<file path="src/rtl/coax_line_controller.sv">
// Half-duplex coax line sequencer.
// Decides whether the transmitter or the receiver owns the line. After each
// transmission it blanks the receiver for a fixed turnaround, then optionally
// opens a response window. It enforces a minimum idle gap before the next grant.
//
// Handshake: the host raises tx_request and holds it until tx_grant is seen.
// tx_grant is a level that stays high while the transmitter owns the line.
// response_start and response_timeout are single-cycle pulses. Each pulse is
// high in the first cycle of the state it leads into.
module coax_line_controller #(
    parameter int TURNAROUND_CLOCKS       = 8,
    parameter int RESPONSE_TIMEOUT_CLOCKS = 1200,
    parameter int GAP_CLOCKS              = 4,
    parameter int COUNTER_WIDTH           = 16
) (
    input  logic       clk,
    input  logic       reset,
    input  logic       tx_request,
    input  logic       expect_response,
    input  logic       tx_active,
    input  logic       rx_active,
    input  logic       rx_frame_done,
    output logic       tx_grant,
    output logic       rx_enable,
    output logic       blank_enable,
    output logic       response_start,
    output logic       response_timeout,
    output logic       busy,
    output logic [2:0] state
);

    typedef enum logic [2:0] {
        S_IDLE       = 3'd0,
        S_TX         = 3'd1,
        S_TURNAROUND = 3'd2,
        S_WAIT_RESP  = 3'd3,
        S_RX         = 3'd4,
        S_GAP        = 3'd5
    } state_t;

    // Each timed state loads N-1 on entry and exits when the count reaches 0.
    // This makes the state last exactly N cycles.
    localparam logic [COUNTER_WIDTH-1:0] LP_TURN_LOAD = COUNTER_WIDTH'(TURNAROUND_CLOCKS - 1);
    localparam logic [COUNTER_WIDTH-1:0] LP_RESP_LOAD = COUNTER_WIDTH'(RESPONSE_TIMEOUT_CLOCKS - 1);
    localparam logic [COUNTER_WIDTH-1:0] LP_GAP_LOAD  = COUNTER_WIDTH'(GAP_CLOCKS - 1);

    state_t                   r_state;
    logic [COUNTER_WIDTH-1:0] r_count;
    logic                     r_expect;
    logic                     r_seen_tx;
    logic                     r_response_start;
    logic                     r_response_timeout;
    logic                     w_count_zero;

    assign w_count_zero = (r_count == '0);

    // Sequencer: state, shared down-counter, expect latch, seen_tx flag and pulses.
    always_ff @(posedge clk) begin
        if (reset) begin
            r_state            <= S_IDLE;
            r_count            <= '0;
            r_expect           <= 1'b0;
            r_seen_tx          <= 1'b0;
            r_response_start   <= 1'b0;
            r_response_timeout <= 1'b0;
        end else begin
            r_response_start   <= 1'b0;
            r_response_timeout <= 1'b0;
            case (r_state)
                S_IDLE: begin
                    // When both arrive together the receiver wins; the request stays pending.
                    if (rx_active) begin
                        r_state <= S_RX;
                    end else if (tx_request) begin
                        r_state   <= S_TX;
                        r_expect  <= expect_response;
                        r_seen_tx <= 1'b0;
                    end
                end
                S_TX: begin
                    if (tx_active) begin
                        r_seen_tx <= 1'b1;
                    end
                    if (!tx_active && r_seen_tx) begin
                        r_state <= S_TURNAROUND;
                        r_count <= LP_TURN_LOAD;
                    end else if (!tx_request && !r_seen_tx && !tx_active) begin
                        // The host withdrew before sending anything, so no response window opens.
                        r_state <= S_GAP;
                        r_count <= LP_GAP_LOAD;
                    end
                end
                S_TURNAROUND: begin
                    // A transmitter that keeps driving restarts the blanking period.
                    if (tx_active) begin
                        r_count <= LP_TURN_LOAD;
                    end else if (w_count_zero) begin
                        if (r_expect) begin
                            r_state <= S_WAIT_RESP;
                            r_count <= LP_RESP_LOAD;
                        end else begin
                            r_state <= S_GAP;
                            r_count <= LP_GAP_LOAD;
                        end
                    end else begin
                        r_count <= r_count - 1'b1;
                    end
                end
                S_WAIT_RESP: begin
                    // rx_active takes priority, so activity on the last count is still a response.
                    if (rx_active) begin
                        r_state          <= S_RX;
                        r_response_start <= 1'b1;
                    end else if (w_count_zero) begin
                        r_state            <= S_GAP;
                        r_count            <= LP_GAP_LOAD;
                        r_response_timeout <= 1'b1;
                    end else begin
                        r_count <= r_count - 1'b1;
                    end
                end
                S_RX: begin
                    if (rx_frame_done) begin
                        r_state <= S_GAP;
                        r_count <= LP_GAP_LOAD;
                    end
                end
                S_GAP: begin
                    // A frame arriving during the gap is received, and the gap starts again afterwards.
                    if (rx_active) begin
                        r_state <= S_RX;
                    end else if (w_count_zero) begin
                        r_state <= S_IDLE;
                    end else begin
                        r_count <= r_count - 1'b1;
                    end
                end
                default: begin
                    r_state <= S_IDLE;
                    r_count <= '0;
                end
            endcase
        end
    end

    // Moore outputs decoded from the state register.
    always_comb begin
        tx_grant     = (r_state == S_TX);
        blank_enable = (r_state == S_TX) || (r_state == S_TURNAROUND);
        rx_enable    = !blank_enable;
        busy         = (r_state != S_IDLE);
    end

    assign response_start   = r_response_start;
    assign response_timeout = r_response_timeout;
    assign state            = r_state;

endmodule

</file>
<file path="config.mk">
export PLATFORM = asap7
export DESIGN_NAME = coax_line_controller
export DESIGN_NICKNAME = d
export VERILOG_FILES = /design/src/rtl/coax_line_controller.sv
export SDC_FILE = /design/constraint.sdc
export NUM_CORES = 1
export LEC_CHECK = 0
export ABC_AREA = 1
export BUFFER_PORTS_ARGS = -buffer_cell BUFx2_ASAP7_75t_R
export CORE_UTILIZATION = 52
export CORNER = WC
export CTS_BUF_LIST = BUFx16f_ASAP7_75t_R
export DETAILED_ROUTE_END_ITERATION = 10
export PLACE_DENSITY = 0.75
export RECOVER_POWER = 50
export SLEW_MARGIN = 30
export SYNTH_ARGS = -nofsm -noshare
export SYNTH_HDL_FRONTEND = slang
export SYNTH_SLANG_ARGS = --single-unit
</file>
<file path="constraint.sdc">
# times in ps, capacitances in fF
create_clock -name clk -period 410 [get_ports clk]
set_input_delay 20.5 -clock clk [delete_from_list [all_inputs] [get_ports clk]]
set_output_delay 20.5 -clock clk [all_outputs]
set_load 5 [all_outputs]
</file>
==> results of run 1 <==
[report_power, final]
group          internal [mW]  total [mW]  switching, mW
clock                 0.0401      0.0600         0.0198
sequential            0.0774      0.0859        0.00844
combinational          0.189       0.447          0.258
[flip-flops by register name, summed over array words and instances (netlist names)]
signal,flops
state,3
response_start,1
r_count,16
r_expect,1
response_timeout,1
r_seen_tx,1
[layer usage]
| layer | global-route usage [%] | up-vias |
|---|---|---|
| M5 | 2.61 | 0 |
| M2 | 17.9 | 1071 |
| M3 | 14.6 | 80 |
| M4 | 1.61 | 17 |
| M1 | - | 858 |
| M6 | 0 | 0 |
| M7 | 0 | - |
[critical path, stage by stage, from the launching register on]
cell      delay [ps]
DFFHQNx1          83
NAND2x1           35
NOR2x1            30
NAND2x1           36
NOR2x2            34
NAND2x2           35
INVx3             20
NOR2x2            22
BUFx6f            38
AOI21x1           19
NOR3x1            22
[logic make-up after synthesis]
family	Yosys count
AND/OR/NAND/NOR	99
buffers and inverters	36
XOR/XNOR	5
flip-flops	23
AO/OA/AOI/OAI	64
[worst max path at each step]
stage | cells after the start | slack, ps | endpoint
finish | 10 | 11 | r_count[14]
global route | 10 | -3 | r_count[14]
CTS | 10 | 2 | r_count[15]
detailed placement | 9 | -13 | r_count[0]
global placement | 8 | -9 | state[2]
floorplan | 10 | -38 | r_count[4]
[stage by stage]
step                      instance area, sq um  hold WS (ps)  util, %
after CTS                                 34.1          7.66     67.2
after global placement                    32.9          54.1     64.8
after global routing                      34.6          8.49     68.2
after detailed placement                  32.9          54.6     64.8
after floorplan                           27.7          37.6        -
final                                     34.6          8.34     68.2
[cell usage after synthesis (all sizes together)]
library cell,number
AOI21,25
OR2,1
OR3,1
AO21,22
NOR2,30
OR4,1
XNOR2,3
INV,29
OAI21,10
NAND3,13
NOR3,5
AND3,7
DFFHQN,23
BUF,7
AND4,1
AND2,1
OA21,7
XOR2,2
NAND2,39
[cell type report]
cell class / count / area share (%)
multi-input combinational: 168 / 54.0
sequential: 23 / 19.4
timing repair buffer: 63 / 15.1
tap: 52 / 4.38
inverter: 29 / 4.17
clock buffer: 3 / 2.78
clock inverter: 1 / 0.168
[what timing repair did]
item / in CTS / in global routing
pin swaps: 0 / 11
setup buffers: 1 / 6
hold buffers: 1 / 0
gates resized for setup: 0 / 2
setup endpoints to repair: 13 / 16
hold endpoints to repair: 2 / 0
==> results.yml, run 1 <==
status:
  status: "complete, no violations"
die:
  fp.dieH_microns: 9.28
  die-area_sq_um: 86.1
  start_util_pct: 54.2
  core_area_sq_um: 50.8
  io-pin-count: 16
  num_rows: 26
  dieWidth_microns: 9.28
drt:
  dr_wl_m4_microns: 35
  drt_iter0_drc: 35
  detail_route.drc_violations: 0
  route.m3.wl_microns: 251
  avgViaCountPerCell: 5.98
  wl_per_cell_microns: 1.50
  drt-total-wl_microns: 510
  ant_nets: 0
  vias: 2026
  dr.pass1.iters: 4
  topRoutingLayerUsed: "M5"
  wl_m2_microns: 205
hold_path:
  min_to: "r_expect"
  min_from: "expect_response"
  whs_path_depth: 2
  hold_class: "in -> reg"
sta:
  slew_viol_final: 0
  final.period_utilization_pct: 97.3
  hold_violations: 0
  tns_ps: 0
  relSlewSlack_pct: 67.3
  finalCriticalPeriod_ps: 399
  clock_skew_ps: 2.31
  setup_viol: 0
  fmax_ghz: 2.51
  worst_pin_slew_ps: 105
  worst_slack_ps: 11.1
finish:
  fillCellCount: 250
  layout_common_cells: "51 x BUFx2, 27 x NAND2x1, 25 x AOI21x1"
  fin_cells: 339
  n_antenna_cell: 0
  final_common_cell: "BUFx2"
  multiInputGateArea_sq_um: 18.7
  area_growth_pct: 25.7
  ff_latch_area_sq_um: 6.71
  drive_gt1_share_pct: 38.0
  layout.nets: 295
placement:
  gp_congestion: 0.530
  numPortBuffers: 15
  dpl.cell_count: 327
  place_worst_setup_slack_ps: -12.7
  dp_hpwl_microns: 422
yosys:
  syn_nets: 234
  yosys_warnings: 1
  synth_top_area_cell: "DFFHQNx1"
  synth_comb_area_leader: "simple AND/OR/NAND/NOR gates"
  yosysTopAreaCellShare_pct: 24.3
  synth_compound_area_share_pct: 24.4
  yosysUniqueCellTypes: 26
  ys_seq_elements: 23
  synth_cells: 227
  seq_area_frac_synth_pct: 24.3
  netlist_top_cells_area: "DFFHQNx1 24%, AOI21x1 11%, NAND2x1 8.9%, NOR2x1 7.6%, NAND3x1 7.6%"
  synth_fa_ha_area_share_pct: 0
  synth.avg_cell_area_sq_um: 0.121
  synthesis.area_sq_um: 27.6
  synth_xor_area_share_pct: 2.91
  synth_simple_gate_area_share_pct: 40.0
run:
  cap_violations: 0
grt:
  grt_pass1_vias: 1852
  grt_overflow: 0
  grt_max_degree: 14
  grt_pass1_wl_microns: 833
  grt.total_usage_pct: 7.58
power_and_ir_drop:
  leakage_nw: 436
  power.total_mw: 0.593
  powerDensity_nw_per_um2: 17100
  vdd_drop_max_uv: 4710
critical_path:
  critical_path_required_ps: 439
  timing.rr.end: "r_count[14]"
  crit_start: "r_count[13]"
  worst-path-max-fanout: 9
  reg2reg_from: "r_count[13]"
  path_class: "reg -> reg"
  rrSetupSlack_ps: 11
  crit_path_end_kind: "flip-flop"
  reg2regPathDepth: 10
  worstSetupStartpointType: "flip-flop"
  worst_ep_arrival_time_ps: 428
clock_network:
  insertion_delay_ps: 51
  cts_inserted_buffers: 3
  cts_max_path_buffers: 2
  cts_tree: "built"
  clockRootBuffer: "BUFx16f"
  path_clk_slew_ps: 16
  ctsHtreeMaxLevel: 1
  clkSinkCount: 23
Power figures use the tool's default switching activity.
==> run 2, diff against run 1 <==
--- a/config.mk
+++ b/config.mk
@@ -11,7 +11,7 @@
 export CORNER = WC
 export CTS_BUF_LIST = BUFx16f_ASAP7_75t_R
 export DETAILED_ROUTE_END_ITERATION = 10
-export PLACE_DENSITY = 0.75
+export PLACE_DENSITY_LB_ADDON = 0.05
 export RECOVER_POWER = 50
 export SLEW_MARGIN = 30
 export SYNTH_ARGS = -nofsm -noshare
==> run 2 against run 1 <==
  * Design area grew 1.6%
  * Die area stayed put
  * Worst hold slack lost 0.54 ps
  * Final cell count is 1.8% higher
  * Core utilization is 1.1 points higher
  * Power rose by 0.59%
  * Largest cell class unchanged
  * Global-route usage rose by 0.43 points
  * Critical endpoint unchanged
==> results.yml, run 2 (synthesized netlist as in run 1, its figures left out) <==
finish:
  fillCellCount: 282
  largest_register_ffs: 16
  multiInputGateArea_sq_um: 18.7
  final_common_cell: "BUFx2"
  drive_gt1_share_pct: 38.6
  top_register: "r_count"
  layout.nets: 301
  area_growth_pct: 27.7
  final_util_pct: 69.3
  layout_common_cells: "56 x BUFx2, 27 x NAND2x1, 25 x AOI21x1"
  ff_latch_area_sq_um: 6.71
  n_antenna_cell: 0
drt:
  drt-total-wl_microns: 543
  detail_route.drc_violations: 0
  dr.pass1.iters: 4
  vias: 2092
  avgViaCountPerCell: 6.06
  ant_nets: 0
  wl_per_cell_microns: 1.57
  drt_iter0_drc: 31
sta:
  worst_slack_ps: 6.49
  relSlewSlack_pct: 58.9
  slew_viol_final: 0
  clock_skew_ps: 2.31
  hold_violations: 0
  rsz0062_at_grt: "true"
  tns_ps: 0
  fmax_ghz: 2.48
  setup_viol: 0
  finalCriticalPeriod_ps: 404
  worst_pin_slew_ps: 131
  final.period_utilization_pct: 98.4
clock_network:
  ctsHtreeMaxLevel: 1
  path_clk_slew_ps: 16
  clkSinkCount: 23
  clockRootBuffer: "BUFx16f"
  cts_tree: "built"
  cts_hold_buf: 0
  cts_max_path_buffers: 2
  cts_inserted_buffers: 3
  insertion_delay_ps: 51
critical_path:
  crit_chain: "BUFx6f, INVx3, BUFx2, NOR2x1, AO21x1, NAND2x2, INVx3, OAI21x1, NOR3x1"
  reg2reg_from: "state[0]"
  worst-path-max-fanout: 10
  rrSetupSlack_ps: 6
  crit_path_end_kind: "flip-flop"
  path_class: "reg -> reg"
  cpPeakStageDelay_ps: 79
  path_buf_inv: 4
  timing.rr.end: "r_count[14]"
  worstSetupStartpointType: "flip-flop"
  critical_path_required_ps: 453
  cpMostUsedCell: "INVx3"
  reg2regPathDepth: 9
  worst_ep_arrival_time_ps: 446
  slowest_stage: "DFFHQNx1"
  crit_family: "buffers and inverters"
power_and_ir_drop:
  power.total_mw: 0.596
  powerDensity_nw_per_um2: 16900
  leakage_nw: 451
  vdd_drop_max_uv: 4940
die:
  io-pin-count: 16
  start_util_pct: 54.2
  core_area_sq_um: 50.8
  dieWidth_microns: 9.28
  die-area_sq_um: 86.1
  fp.dieH_microns: 9.28
  num_rows: 26
placement:
  place_worst_setup_slack_ps: 2.23
  numPortBuffers: 15
  gp_congestion: 0.519
  dp_hpwl_microns: 451
hold_path:
  whs_path_depth: 2
  min_from: "expect_response"
  hold_class: "in -> reg"
  min_to: "r_expect"
grt:
  grt.total_usage_pct: 8.01
  grt_max_degree: 16
  grt_pass1_vias: 2027
  grt_overflow: 0
  grt_pass1_wl_microns: 882
status:
  status: "complete, no violations"
run:
  cap_violations: 0
## run 2: cell types whose count changed in the layout (fill, tap and decap cells not counted), sizes merged
cell	before	now
BUF	66	72
## run 2: worst reg2reg max path, delay by kind of cell (launching register included)
family,cells,stage delay (ps)
AO/OA/AOI/OAI,2,101
buffers and inverters,4,118
flip-flops,1,79
AND/OR/NAND/NOR,3,96
## run 2: report_power, final
group | internal [mW] | switching (mW)
combinational | 0.190 | 0.260
clock | 0.0400 | 0.0190
sequential | 0.0775 | 0.00878
total | 0.308 | 0.288
## run 2: how the worst max path moves through the flow
stage	start	end	slack, ps	cells past startpoint
2_1_floorplan	r_count[0]	r_count[4]	-38	10
3_3_place_gp	state[1]	r_count[10]	5	11
3_5_place_dp	state[1]	r_count[15]	2	11
4_1_cts	state[0]	r_count[14]	2	9
5_1_grt	r_count[14]	r_count[10]	-6	10
6_report	state[0]	r_count[14]	6	9
## run 2: area by class of cell
| class | count | share of cell area (%) |
|---|---|---|
| Sequential cell | 23 | 19.1 |
| Timing Repair Buffer | 69 | 16.5 |
| Tap cell | 52 | 4.31 |
| Clock inverter | 1 | 0.124 |
| Inverter | 29 | 4.06 |
| Multi-Input combinational cell | 168 | 53.2 |
| Clock buffer | 3 | 2.74 |
## run 2: routing by layer
| layer | share of wire, % | track usage, % | vias up | wire length, microns |
|---|---|---|---|---|
| M7 | 0 | 0 | - | 0 |
| M3 | 51 | 16.6 | 83 | 279 |
| M1 | - | - | 870 | - |
| M2 | 39 | 17.9 | 1120 | 214 |
| M4 | 6.3 | 1.98 | 19 | 34 |
| M5 | 2.9 | 2.17 | 0 | 16 |
| M6 | 0 | 0 | 0 | 0 |
## run 2: stage by stage
step                      std cells  area (sq um)  hold WS [ps]
after floorplan                 227          27.7          37.6
after CTS                       340          34.7          6.98
after global placement          336          33.6          63.7
final                           345          35.2          7.81
after detailed placement        336          33.6          63.3
after global routing            345          35.2          7.22
## run 2: timing repair
item                       4_1_cts  5_1_grt
setup endpoints to repair        1       16
gates resized for setup          1        4
pin swaps                        0       12
setup buffers                    0        5
==> run 3, diff against run 2 <==
--- a/config.mk
+++ b/config.mk
@@ -7,6 +7,7 @@
 export LEC_CHECK = 0
 export ABC_AREA = 1
 export BUFFER_PORTS_ARGS = -buffer_cell BUFx2_ASAP7_75t_R
+export CORE_ASPECT_RATIO = 1.5
 export CORE_UTILIZATION = 52
 export CORNER = WC
 export CTS_BUF_LIST = BUFx16f_ASAP7_75t_R
==> run 3 against run 2 <==
  * Core utilization increased by 3.9 points
  * The run now ends with negative setup slack unresolved
  * Largest cell class unchanged
  * Largest power group unchanged
  * Die area up 0.69%
  * Critical path type unchanged
  * Maximum frequency is 1.6% lower
==> results.yml, run 3 (synthesized netlist as in run 1, its figures left out) <==
critical_path:
  rrSetupSlack_ps: -0.1
  critical_path_required_ps: 438
  worst-path-max-fanout: 3
  crit_path_end_kind: "flip-flop"
  cpMostUsedCell: "NAND2x2"
  reg2regPathDepth: 11
  reg2reg_from: "r_count[14]"
  critPathCapture: "r_count[3]"
  worstSetupStartpointType: "flip-flop"
  path_class: "reg -> reg"
  worst_ep_arrival_time_ps: 438
  slowest_stage: "DFFHQNx1"
  crit_start: "r_count[14]"
  crit_chain: "NAND2x1, NOR2x1, NAND2x1, NOR2x2, BUFx6f, NAND2x2, NAND2x2, BUFx6f, OAI21x1, NAND2x2, AOI21x1"
  timing.rr.end: "r_count[3]"
  cpPeakStageDelay_ps: 84
sta:
  hold_violations: 0
  hold_ws_ps: 6.15
  slew_viol_final: 0
  finalCriticalPeriod_ps: 410
  worst_pin_slew_ps: 106
  tns_ps: -0.150
  clock_skew_ps: 3.01
  rsz0062_at_grt: "true"
  fmax_ghz: 2.44
  relSlewSlack_pct: 66.8
  final.period_utilization_pct: 100
  worst_slack_ps: -0.135
  setup_viol: 2
drt:
  avgViaCountPerCell: 5.66
  vias: 2100
  detail_route.drc_violations: 0
  ant_nets: 0
  dr.pass1.iters: 2
  wl_per_cell_microns: 1.50
  drt-total-wl_microns: 558
  drt_iter0_drc: 34
die:
  io-pin-count: 16
  dieWidth_microns: 7.94
  start_util_pct: 54.2
  die-area_sq_um: 86.7
  fp.dieH_microns: 10.9
  core_area_sq_um: 50.9
  num_rows: 32
placement:
  gp_congestion: 0.529
  numPortBuffers: 15
  dp_hpwl_microns: 474
  place_worst_setup_slack_ps: -11.0
  dpl.cell_count: 361
clock_network:
  cts_max_path_buffers: 2
  insertion_delay_ps: 52
  clkSinkCount: 23
  ctsHtreeMaxLevel: 1
  cts_tree: "built"
  path_clk_slew_ps: 17
  clockRootBuffer: "BUFx16f"
  cts_inserted_buffers: 3
grt:
  grt_use_m3_pct: 21.2
  grt_pass1_vias: 2155
  grtUsagem2_pct: 15.6
  grt_max_degree: 14
  top_usage_layer: "M3"
  grtUsagem4_pct: 2.11
  grt_overflow: 0
  grt.total_usage_pct: 8.54
  grt_pass1_wl_microns: 939
finish:
  largest_register_ffs: 16
  top_register: "r_count"
  final_util_pct: 73.2
  layout_common_cells: "63 x BUFx2, 26 x NAND2x1, 25 x AOI21x1"
  layout.nets: 315
  n_antenna_cell: 0
  fillCellCount: 269
  fin_cells: 371
  final_common_cell: "BUFx2"
  area_growth_pct: 35.0
  drive_gt1_share_pct: 42.0
run:
  cap_violations: 0
power_and_ir_drop:
  vdd_drop_max_uv: 10200
  powerDensity_nw_per_um2: 17200
  leakage_nw: 484
status:
  violations: "negative setup slack"
  status: "finished with violations"
hold_path:
  hold_class: "in -> reg"
## run 3: critical path, delay by kind of cell, from the launching register on
| kind | cells | cell delay (ps) |
|---|---|---|
| compound gates | 2 | 43 |
| buf+inv | 2 | 65 |
| flops | 1 | 84 |
| simple gates | 7 | 192 |
## run 3: layout make-up
type                       instances  area [sq um]  area share, %
multi-input combinational        169          19.1           51.4
timing repair buffer              82          7.07           19.0
sequential                        23          6.71           18.0
tap                               64          1.87           5.02
inverter                          29          1.43           3.84
clock buffer                       3         0.962           2.59
clock inverter                     1        0.0437          0.118
## run 3: per-stage QoR
step | total power [mW] | area, sq um
after floorplan | 0.417 | 27.7
after global placement | 0.556 | 35.2
after detailed placement | 0.562 | 35.2
final | 0.639 | 37.2
after global routing | 0.662 | 37.2
after CTS | 0.639 | 36.8
## run 3: per-layer routing
layer	share of wire [%]	wire, microns
M2	33	182
M3	62	347
M4	4.1	23
M5	0.90	5
M6	0	0
M7	0	0
## run 3: what timing repair did
item,CTS,global route
cloned,1,0
setup buffers,0,5
pin swaps,9,9
endpoints found under the setup margin,12,19
endpoints found under the hold margin,0,0
gates resized for setup,7,1
hold buffers,0,0
## run 3: worst min path at each step
stage | start | to | slack, ps | depth (start not counted)
after floorplan | expect_response | r_expect | 38 | 1
final | reset | state[2] | 6 | 2
after CTS | expect_response | r_expect | 7 | 2
after global routing | expect_response | r_expect | 6 | 2
after global placement | reset | state[0] | 63 | 2
after detailed placement | expect_response | r_expect | 64 | 2
## run 3: power by group
group / switching [mW] / internal, mW / total [mW]
registers: 0.00835 / 0.0774 / 0.0858
clock network: 0.0194 / 0.0400 / 0.0594
logic: 0.274 / 0.220 / 0.494
